--- src/rtl/my_ram.sv ---
`timescale 1ns/1ps
`default_nettype none
// ============================================================================
//  Module   : my_ram (with leaf cells my_mux, my_dmux)
//  Purpose  : Word-addressable register file of 2**ADDR_W words of WIDTH bits.
//             Writes steer the load strobe through a 1:DEPTH demux tree;
//             reads select the addressed word through a DEPTH:1 mux tree.
//  Revision : 1.0  - initial release
// ============================================================================

// ----------------------------------------------------------------------------
//  my_mux : 2:1 word multiplexer, sel=0 -> a, sel=1 -> b
// ----------------------------------------------------------------------------
module my_mux #(
    parameter int WIDTH = 16
) (
    input  logic [WIDTH-1:0] a,
    input  logic [WIDTH-1:0] b,
    input  logic             sel,
    output logic [WIDTH-1:0] out
);
    assign out = sel ? b : a;
endmodule

// ----------------------------------------------------------------------------
//  my_dmux : 1:2 single-bit demultiplexer, sel=0 -> a, sel=1 -> b
// ----------------------------------------------------------------------------
module my_dmux (
    input  logic in,
    input  logic sel,
    output logic a,
    output logic b
);
    assign a = in & ~sel;
    assign b = in &  sel;
endmodule

// ----------------------------------------------------------------------------
//  my_ram : register file top
// ----------------------------------------------------------------------------
module my_ram #(
    parameter int WIDTH  = 16,
    parameter int ADDR_W = 3
) (
    input  logic              clk,
    input  logic              rst_n,
    input  logic [WIDTH-1:0]  in,
    input  logic              load,
    input  logic [ADDR_W-1:0] addr,
    output logic [WIDTH-1:0]  out
);
    localparam int c_DEPTH = 1 << ADDR_W;
    localparam int c_NODES = 2 * c_DEPTH - 1;

    // Both trees use heap numbering: node n has children 2n+1 / 2n+2, the
    // root is node 0, and leaf c_DEPTH-1+k corresponds to word k because the
    // tree is walked MSB of addr first.
    logic             w_dnode [c_NODES];
    logic [WIDTH-1:0] w_mnode [c_NODES];
    logic             w_en    [c_DEPTH];
    logic [WIDTH-1:0] r_mem   [c_DEPTH];

    assign w_dnode[0] = load;
    assign out        = w_mnode[0];

    genvar d, j, k;
    generate
        for (d = 0; d < ADDR_W; d++) begin : g_level
            for (j = 0; j < (1 << d); j++) begin : g_node
                localparam int c_NODE = (1 << d) - 1 + j;

                my_dmux u_dmux (
                    .in  (w_dnode[c_NODE]),
                    .sel (addr[ADDR_W-1-d]),
                    .a   (w_dnode[2*c_NODE+1]),
                    .b   (w_dnode[2*c_NODE+2])
                );

                my_mux #(.WIDTH(WIDTH)) u_mux (
                    .a   (w_mnode[2*c_NODE+1]),
                    .b   (w_mnode[2*c_NODE+2]),
                    .sel (addr[ADDR_W-1-d]),
                    .out (w_mnode[c_NODE])
                );
            end
        end

        for (k = 0; k < c_DEPTH; k++) begin : g_leaf
            assign w_en[k]               = w_dnode[c_DEPTH-1+k];
            assign w_mnode[c_DEPTH-1+k]  = r_mem[k];
        end
    endgenerate

    // Storage: each word captures in when its decoded enable is high; async clear.
    always_ff @(posedge clk or negedge rst_n) begin
        if (!rst_n) begin
            for (int i = 0; i < c_DEPTH; i++) begin
                r_mem[i] <= '0;
            end
        end else begin
            for (int i = 0; i < c_DEPTH; i++) begin
                if (w_en[i]) begin
                    r_mem[i] <= in;
                end
            end
        end
    end
endmodule
`default_nettype wire

--- config.mk ---
export PLATFORM = ihp-sg13g2
export DESIGN_NAME = my_ram
export DESIGN_NICKNAME = d
export VERILOG_FILES = /design/src/rtl/my_ram.sv
export SDC_FILE = /design/constraint.sdc
export NUM_CORES = 1
export LEC_CHECK = 0
export BUFFER_PORTS_ARGS = -buffer_cell sg13g2_buf_2
export CAP_MARGIN = 10
export CORE_ASPECT_RATIO = 0.7
export CORE_MARGIN = 20
export CORE_UTILIZATION = 55
export CTS_CLUSTER_SIZE = 8
export DETAILED_ROUTE_END_ITERATION = 6
export PLACE_DENSITY = 0.79
export SLEW_MARGIN = 10
export SYNTH_ARGS = -nofsm -noshare
export SYNTH_HDL_FRONTEND = slang
export SYNTH_SLANG_ARGS = --single-unit
export TNS_END_PERCENT = 20
--- constraint.sdc ---
create_clock -name clk -period 2.4 [get_ports clk]
set_input_delay 0.12 -clock clk [delete_from_list [all_inputs] [get_ports clk]]
set_output_delay 0.12 -clock clk [all_outputs]
set_load 0.02 [all_outputs]
==> results of run 1 <==
## synth_stat cells
cell / instances / area [µm²]
dfrbpq_1: 128 / 6270
nor2_1: 6 / 43.5
buf_4: 8 / 116
nand2b_1: 4 / 36.3
buf_16: 1 / 45.4
mux4_1: 32 / 1220
nand2b_2: 1 / 14.5
buf_8: 13 / 307
buf_1: 20 / 145
mux2_1: 144 / 2610
nand2_2: 1 / 10.9
or2_1: 1 / 9.07
nand2_1: 1 / 7.26
## placed cells by master (no fill, tap or decap)
| cell | count |
|---|---|
| buf_1 | 47 |
| buf_16 | 16 |
| buf_2 | 39 |
| buf_8 | 33 |
| dfrbpq_1 | 128 |
| dlygate4sd3_1 | 8 |
| mux2_1 | 144 |
| mux4_1 | 32 |
| nand2_1 | 1 |
| nand2_2 | 1 |
| nand2b_1 | 4 |
| nand2b_2 | 1 |
| nor2_1 | 6 |
| or2_1 | 1 |
## worst max-delay path, cell delays in order
cell and delay (ns):
buf_2 0.07, buf_1 0.30, buf_1 0.41, mux4_1 0.35, mux2_1 0.13, buf_2 0.10
## logic make-up after synthesis
kind of cell / Yosys count / share of synthesized area, %
multiplexers: 176 / 35.4
flip-flops: 128 / 57.9
buffers and inverters: 42 / 5.66
AND/OR/NAND/NOR: 14 / 1.12
## where the power goes
group,internal (mW),switching [mW]
clock network,1.97,0.780
logic,0.444,0.261
registers,3.46,0.163
total,5.88,1.20
## final cells by class
cell class                 count  area (µm²)
clock buffer                  49        1500
fill                         756        6440
multi-input combinational    190        3950
sequential                   128        6270
timing repair buffer          94         826
## what timing repair did
action,CTS,global route
endpoints found under the setup margin,0,0
endpoints found under the hold margin,21,1
hold buffers,7,1
## layer usage
| layer | global-route usage (%) | vias up | part of all wire (%) |
|---|---|---|---|
| Metal1 | - | 1660 | - |
| Metal2 | 16.7 | 1596 | 49 |
| Metal3 | 13.8 | 18 | 51 |
| Metal4 | 0 | 0 | 0.67 |
| Metal5 | 0 | - | 0 |
## final timing paths
kind	start	endpoint	slack, ns	depth (start not counted)
max reg2reg	r_mem[74]$_DFFE_PN0P_	r_mem[74]$_DFFE_PN0P_	1.96	1
max in group asynchronous	rst_n	r_mem[97]$_DFFE_PN0P_	1.68	4
max	addr[2]	out[8]	0.80	6
min reg2reg	r_mem[63]$_DFFE_PN0P_	r_mem[63]$_DFFE_PN0P_	0.31	1
min	in[4]	r_mem[100]$_DFFE_PN0P_	0.01	2
min in group asynchronous	rst_n	r_mem[7]$_DFFE_PN0P_	0.16	2
==> impl_metrics.py, run 1 <==
metrics = {
    "drt": {
        "drt_first_iter_violations": 129,
        "vias_per_cell": 7.10,
        "wl_metal4_um": 118,
        "wire_per_inst_um": 38.5,
        "drt-metal2-wl_um": 8640,
        "metal3_length_um": 8980,
        "dr.pass1.iters": 4,
        "drc": 0,
        "via_count": 3274,
        "routed_wl_um": 17700,
        "drtAntennaViolNets": 0,
    },
    "floorplanning": {
        "rows": 30,
        "ios": 38,
        "taps": 0,
        "fp.coreArea_um2": 19000,
        "initial_core_util_pct": 57.0,
        "die_area_um2": 32700,
        "die_h_um": 157,
        "die_w_um": 208,
    },
    "clocking": {
        "cts_setup_buffers": 0,
        "root_buffer": "buf_8",
        "path_clk_slew_ns": 0.02,
        "cts_buffers": 49,
        "clock_latency_ns": 0.36,
        "cts.repair.resized": 0,
        "h-tree-depth": 5,
        "clock-sinks": 128,
        "cts_tree": "done",
        "cts_buffer_depth": 3,
    },
    "sta": {
        "relSlewSlack_pct": 75.6,
        "fin_skew_ns": 0,
        "fin_crit_sh_pct": 66.8,
        "tightest_slew_ns": 0.611,
        "drv_fanout": 1,
        "slew_viol_final": 0,
        "min_period_ns": 1.60,
        "hold_ws_ns": 0.0135,
        "fmax_mhz": 624,
        "fin_ws_ns": 0.798,
        "grt_setup_unrepaired": "false",
        "hold_viol_final": 0,
        "setup_tns_ns": 0,
        "setup_violations": 0,
    },
    "synthesis": {
        "netlist_area_um2": 10800,
        "ys_seq_elements": 128,
        "synth_nets": 382,
        "yosys_warnings": 1,
        "synthCells": 360,
        "synth.yosys.seq_area_share_pct": 57.9,
        "synth.distinct_cells": 13,
        "avgSynthCellArea_um2": 30.1,
    },
    "power": {
        "peakVddDrop_mv": 4.50,
        "power_leakage_nw": 530,
        "power.density_nw_per_um2": 564,
        "fin_total_pwr_mw": 7.08,
    },
    "finish": {
        "fin_nets": 485,
        "final_area_um2": 12600,
        "layout.cells.non_filler": 461,
        "fin_util_pct": 66.1,
        "drive_above_1_share_pct": 19.5,
        "diodes": 0,
        "largest_reg_flops": 128,
        "regMostFlops": "r_mem",
        "area_growth_pct": 15.8,
        "top_regs": "r_mem (128)",
    },
    "hold_path": {
        "min_path_type": "input pin to register",
    },
    "run_status": {
        "failed_checks": "fanout limit",
        "status": "finished, violations left",
    },
    "critical_path": {
        "critPathMaxFanout": 8,
        "path_class": "input pin to output pin",
        "startpoint_type": "input pin",
        "critPathArrivalTime_ns": 1.48,
        "worstSetupEndpointType": "output pin",
        "required_ns": 2.28,
    },
    "grt": {
        "grt_pass1_vias": 3773,
        "grt_usage_pct": 7.57,
        "grt_first_pass_wirelength_um": 27400,
        "overflow": 0,
        "grt_max_degree": 17,
        "antenna_found_initial": 0,
    },
    "placement": {
        "pre_cts_ws_ns": 0.769,
        "numPlacedInstances": 404,
        "io_buffers": 37,
        "place.gp.congestion": 0.477,
        "placed_area_um2": 10900,
        "dp_hpwl_um": 12000,
    },
    "flow_run": {
        "drv_cap": 0,
    },
}
Power figures use the tool's default switching activity.
==> inputs of run 2 (changes only) <==
clock period = 1.68 ns   (was 2.4 ns; I/O delays follow)
==> impl_metrics.py, run 2 (synthesized netlist as in run 1, its figures left out) <==
metrics = {
    "sta": {
        "slew_viol_final": 0,
        "min_period_ns": 1.15,
        "setup_tns_ns": 0,
        "fin_skew_ns": 0,
        "fin_crit_sh_pct": 68.4,
        "fmax_mhz": 870,
        "grt_setup_unrepaired": "false",
        "drv_fanout": 1,
        "relSlewSlack_pct": 86.5,
        "tightest_slew_ns": 0.338,
        "hold_viol_final": 0,
        "setup_violations": 0,
        "fin_ws_ns": 0.531,
        "hold_ws_ns": 0.138,
    },
    "drt": {
        "routed_wl_um": 18000,
        "drc": 0,
        "via_count": 3350,
        "wire_per_inst_um": 37.7,
        "drtAntennaViolNets": 0,
        "dr.pass1.iters": 4,
        "drt_first_iter_violations": 127,
        "vias_per_cell": 7.02,
    },
    "finish": {
        "final_area_um2": 12800,
        "mostFrequentLayoutCells": "mux2_1, dfrbpq_1, buf_1",
        "area_growth_pct": 17.7,
        "fillers": 755,
        "final_common_cell": "mux2_1",
        "layout.cells.non_filler": 477,
        "top_regs": "r_mem (128)",
        "largest_reg_flops": 128,
        "fin_nets": 501,
        "drive_above_1_share_pct": 19.7,
        "fin_util_pct": 67.2,
        "diodes": 0,
        "regMostFlops": "r_mem",
    },
    "critical_path": {
        "crit_chain": "buf_2 > buf_1 > buf_2 > mux4_1 > mux2_1 > buf_2",
        "critPathMaxFanout": 8,
        "r2r-start": "r_mem[118]$_DFFE_PN0P_",
        "r2r_slack_ns": 1.23,
        "startpoint_type": "input pin",
        "path_delay_family": "buffers and inverters",
        "path_depth": 6,
        "crit_path_end": "out[6]",
        "crit_path_start": "addr[2]",
        "path_class": "input pin to output pin",
        "critPathMostFrequentCell": "buf_2",
        "r2r_cells": 1,
        "worstSetupEndpointType": "output pin",
        "regToRegEndpoint": "r_mem[118]$_DFFE_PN0P_",
        "crit_slowest_cell": "mux4_1",
        "critPathArrivalTime_ns": 1.07,
        "critPathBufInv": 4,
        "max_stage_delay_ns": 0.30,
        "required_ns": 1.60,
    },
    "power": {
        "pwr-share-seq_pct": 51.2,
        "peakVddDrop_mv": 12.7,
        "clkPwrFrac_pct": 38.8,
        "switching_share_pct": 17.0,
        "p_switching_mw": 1.73,
        "internal-power_mw": 8.41,
        "power_leakage_nw": 517,
        "fin_total_pwr_mw": 10.1,
        "comb_power_share_pct": 10.0,
        "power.density_nw_per_um2": 795,
    },
    "placement": {
        "dp_hpwl_um": 12500,
        "pre_cts_ws_ns": 0.508,
        "place.gp.congestion": 0.480,
        "numPlacedInstances": 411,
        "placed_area_um2": 11000,
        "io_buffers": 37,
    },
    "clocking": {
        "cts_tree": "done",
        "cts_buffer_depth": 3,
        "h-tree-depth": 5,
        "cts.repair.resized": 0,
        "root_buffer": "buf_8",
        "path_clk_slew_ns": 0.02,
        "cts_hold_buf": 17,
        "clock-sinks": 128,
        "cts_setup_buffers": 0,
        "cts_buffers": 49,
        "clock_latency_ns": 0.37,
    },
    "floorplanning": {
        "fp.coreArea_um2": 19000,
        "taps": 0,
        "ios": 38,
        "initial_core_util_pct": 57.0,
        "die_area_um2": 32700,
        "die_h_um": 157,
        "rows": 30,
        "die_w_um": 208,
    },
    "run_status": {
        "status": "finished, violations left",
        "failed_checks": "fanout limit",
    },
    "grt": {
        "grt_max_degree": 17,
        "top_usage_layer": "Metal2",
        "metal3_usage_pct": 13.6,
        "antenna_found_initial": 0,
        "grt_pass1_vias": 3809,
        "grt_use_metal4_pct": 0,
        "overflow": 0,
        "grt_first_pass_wirelength_um": 27700,
        "grt_usage_pct": 7.70,
        "grtUsagemetal2_pct": 17.6,
    },
    "flow_run": {
        "drv_cap": 0,
    },
    "hold_path": {
        "min_path_type": "input pin to register",
        "min_from": "load",
    },
}
## run 2: cell types whose count changed in the layout (fill, tap and decap cells not counted), sizes merged
| cell | before | now |
|---|---|---|
| buf | 135 | 142 |
| dlygate4sd3 | 8 | 17 |
## run 2: power groups by stage
| stage | Combinational, mW | Sequential, mW | Clock (mW) |
|---|---|---|---|
| 3_3_place_gp | 0.966 | 5.19 | 0 |
| 4_1_cts | 1.03 | 5.19 | 3.94 |
| 5_1_grt | 1.09 | 5.24 | 4.10 |
| 6_report | 1.02 | 5.19 | 3.93 |
| 3_5_place_dp | 0.994 | 5.21 | 0 |
| 2_1_floorplan | 0.770 | 5.11 | 0 |
## run 2: cell type report
| type | count | area (µm²) | share of cell area [%] |
|---|---|---|---|
| Timing Repair Buffer | 110 | 1030 | 8.08 |
| Sequential cell | 128 | 6270 | 49.1 |
| Clock buffer | 49 | 1500 | 11.8 |
| Multi-Input combinational cell | 190 | 3950 | 31.0 |
## run 2: worst min-delay path: cells and delay by family
family	cells	cell delay [ns]
and+or+nand+nor	2	0.16
muxes	1	0.12
buffers and inverters	1	0.08
## run 2: worst min path at each step
stage                              to  slack [ns]  cells past startpoint
2_1_floorplan    r_mem[0]$_DFFE_PN0P_        0.18                      0
6_report        r_mem[65]$_DFFE_PN0P_        0.14                      4
5_1_grt         r_mem[65]$_DFFE_PN0P_        0.15                      4
3_5_place_dp   r_mem[108]$_DFFE_PN0P_        0.31                      1
3_3_place_gp    r_mem[30]$_DFFE_PN0P_        0.31                      1
4_1_cts         r_mem[65]$_DFFE_PN0P_        0.12                      4
## run 2: routing by layer
layer,vias to the layer above,routed length [µm]
Metal1,1689,-
Metal2,1622,8930
Metal3,37,8910
Metal4,2,159
Metal5,-,9
==> inputs of run 3 (changes only) <==
ABC_AREA = 1   (was default)
PLACE_DENSITY = 0.82   (was 0.79)
clock period = 0.98 ns   (was 1.68 ns; I/O delays follow)
==> impl_metrics.py, run 3 <==
metrics = {
    "placement": {
        "place.gp.congestion": 0.556,
        "placed_area_um2": 12800,
        "io_buffers": 37,
        "dp_hpwl_um": 16500,
    },
    "critical_path": {
        "required_ns": 0.93,
        "startpoint_type": "register",
        "critPathMaxFanout": 2,
        "crit_chain": "nor2_1 > nor2b_1 > nand2_1 > nand2_1 > nand2_2 > nand2_2 > buf_8",
        "path_class": "register to output pin",
        "crit_slowest_cell": "dfrbpq_1",
        "critPathArrivalTime_ns": 1.01,
        "max_stage_delay_ns": 0.18,
        "worstSetupEndpointType": "output pin",
        "r2r-start": "r_mem[20]$_DFFE_PN0P_",
        "r2r_cells": 11,
        "regToRegEndpoint": "r_mem[20]$_DFFE_PN0P_",
        "r2r_slack_ns": -0.01,
    },
    "drt": {
        "routed_wl_um": 24400,
        "via_count": 5978,
        "vias_per_cell": 5.94,
        "wire_per_inst_um": 24.3,
        "drtAntennaViolNets": 0,
        "dr.pass1.iters": 5,
        "drc": 0,
        "drt_first_iter_violations": 353,
    },
    "sta": {
        "min_period_ns": 1.06,
        "fin_ws_ns": -0.0831,
        "relSlewSlack_pct": 87.8,
        "drv_fanout": 1,
        "tightest_slew_ns": 0.305,
        "fin_crit_sh_pct": 108,
        "fin_skew_ns": 0,
        "hold_viol_final": 0,
        "slew_viol_final": 0,
        "setup_violations": 17,
        "fmax_mhz": 941,
        "grt_setup_unrepaired": "true",
    },
    "run_status": {
        "status": "finished, violations left",
        "failed_checks": "fanout limit, setup timing",
    },
    "power": {
        "fin_total_pwr_mw": 17.4,
        "peakVddDrop_mv": 68.0,
        "p_switching_mw": 3.37,
        "clkPwrFrac_pct": 39.0,
        "power_leakage_nw": 483,
        "comb_power_share_pct": 11.2,
        "power.density_nw_per_um2": 1170,
        "switching_share_pct": 19.4,
        "pwr-share-seq_pct": 49.8,
        "internal-power_mw": 14.0,
    },
    "clocking": {
        "h-tree-depth": 5,
        "clock-sinks": 128,
        "clock_latency_ns": 0.36,
        "root_buffer": "buf_8",
        "cts_buffers": 49,
        "path_clk_slew_ns": 0.02,
        "cts_tree": "done",
        "cts_buffer_depth": 3,
    },
    "finish": {
        "largest_reg_flops": 128,
        "area_growth_pct": 24.1,
        "diodes": 0,
        "final_common_cell": "nand2_1",
        "top_regs": "r_mem (128)",
        "mostFrequentLayoutCells": "nand2_1, o21ai_1, dfrbpq_1",
        "drive_above_1_share_pct": 22.3,
        "fin_nets": 1030,
        "final_area_um2": 14800,
        "regMostFlops": "r_mem",
        "fin_util_pct": 72.1,
    },
    "grt": {
        "overflow": 0,
        "grt_max_degree": 17,
        "grt_first_pass_wirelength_um": 37700,
        "grt_usage_pct": 9.09,
        "antenna_found_initial": 0,
        "grt_pass1_vias": 5882,
    },
    "floorplanning": {
        "die_h_um": 163,
        "rows": 31,
        "ios": 38,
        "die_w_um": 216,
        "fp.coreArea_um2": 20600,
        "die_area_um2": 35300,
        "taps": 0,
        "initial_core_util_pct": 58.1,
    },
    "synthesis": {
        "synthCells": 835,
        "netlist_area_um2": 12000,
        "synth_nets": 857,
        "synth_top_area_cell": "dfrbpq_1",
        "avgSynthCellArea_um2": 14.3,
        "yosys_warnings": 1,
        "synth_top_area_share_pct": 52.4,
        "synth.yosys.seq_area_share_pct": 52.4,
        "yosysMostFrequentCell": "nand2_1",
        "synth_top_cells_by_area": "dfrbpq_1, nand2_1, o21ai_1",
        "synthTopCellsByCount": "nand2_1, dfrbpq_1, o21ai_1",
        "ys_seq_elements": 128,
        "synth.distinct_cells": 17,
        "synth-main-ff-cell": "dfrbpq_1",
    },
    "hold_path": {
        "min_from": "in[9]",
        "hold_end": "r_mem[121]$_DFFE_PN0P_",
        "holdPathStages": 3,
        "min_path_type": "input pin to register",
    },
    "flow_run": {
        "drv_cap": 0,
    },
}
[run 3: cell count changes after synthesis, moves of 32 or more]
cell / previous run / this run
mux4_1: 32 / 0
nand3_1: 0 / 34
inv_1: 0 / 98
mux2_1: 144 / 0
nand2_1: 1 / 304
o21ai_1: 0 / 128
[run 3: layout make-up]
class	count	area [µm²]
clock buffer	49	1500
sequential	128	6310
inverter	100	559
timing repair buffer	173	1790
multi-input combinational	556	4680
fill	909	5740
[run 3: timing repair]
| action | CTS | global route |
|---|---|---|
| setup buffers | 2 | 12 |
| gates resized for setup | 19 | 69 |
| cloned | 0 | 0 |
| endpoints found under the hold margin | 18 | 0 |
| hold buffers | 3 | 0 |
| pin swaps | 11 | 36 |
| endpoints found under the setup margin | 16 | 16 |
[run 3: through the flow]
stage                     hold WS, ns  std cells  setup WS (ns)  TNS, ns
after floorplan                 0.146        835          0.333        0
final                          0.0205       1006        -0.0831   -0.624
after detailed placement        0.279        940        -0.0147  -0.0147
after global routing           0.0188       1006         -0.142    -1.91
after CTS                     0.00235        994        -0.0905   -0.826
after global placement          0.275        939         0.0263        0
[run 3: cell families (layout without fill, tap and decap cells)]
logic type / after synthesis / in the layout / synth area share (%)
flops: 128 / 128 / 52.4
buf+inv: 151 / 322 / 10.0
compound gates: 144 / 144 / 10.9
simple gates: 412 / 412 / 26.6
[run 3: power by group through the flow]
stage / sequential, mW / combinational [mW] / clock, mW
5_1_grt: 8.74 / 2.18 / 7.05
3_3_place_gp: 8.65 / 1.59 / 0
4_1_cts: 8.64 / 1.73 / 6.80
3_5_place_dp: 8.66 / 1.66 / 0
2_1_floorplan: 8.56 / 1.17 / 0
6_report: 8.67 / 1.96 / 6.78
[run 3: worst max-delay path by stage]
stage	cells past startpoint	slack (ns)	from	endpoint
after global routing	7	-0.14	r_mem[72]$_DFFE_PN0P_	out[8]
final	7	-0.08	r_mem[72]$_DFFE_PN0P_	out[8]
after floorplan	6	0.33	addr[2]	r_mem[69]$_DFFE_PN0P_
after global placement	6	0.03	addr[2]	r_mem[5]$_DFFE_PN0P_
after detailed placement	6	-0.01	addr[2]	r_mem[8]$_DFFE_PN0P_
after CTS	7	-0.09	r_mem[80]$_DFFE_PN0P_	out[0]
[run 3: worst max-delay path, delay by kind of cell (launching register included)]
| family | cells | cell delay, ns |
|---|---|---|
| buffers and inverters | 1 | 0.08 |
| DFF | 1 | 0.18 |
| and+or+nand+nor | 6 | 0.40 |
[run 3: per-layer routing]
metal   up-vias  routed length [µm]  track usage, %
Metal1     3034                   -               -
Metal2     2760               12400            22.2
Metal3      184               11000            14.9
Metal4        0                1060           0.269
Metal5        -                   0               0
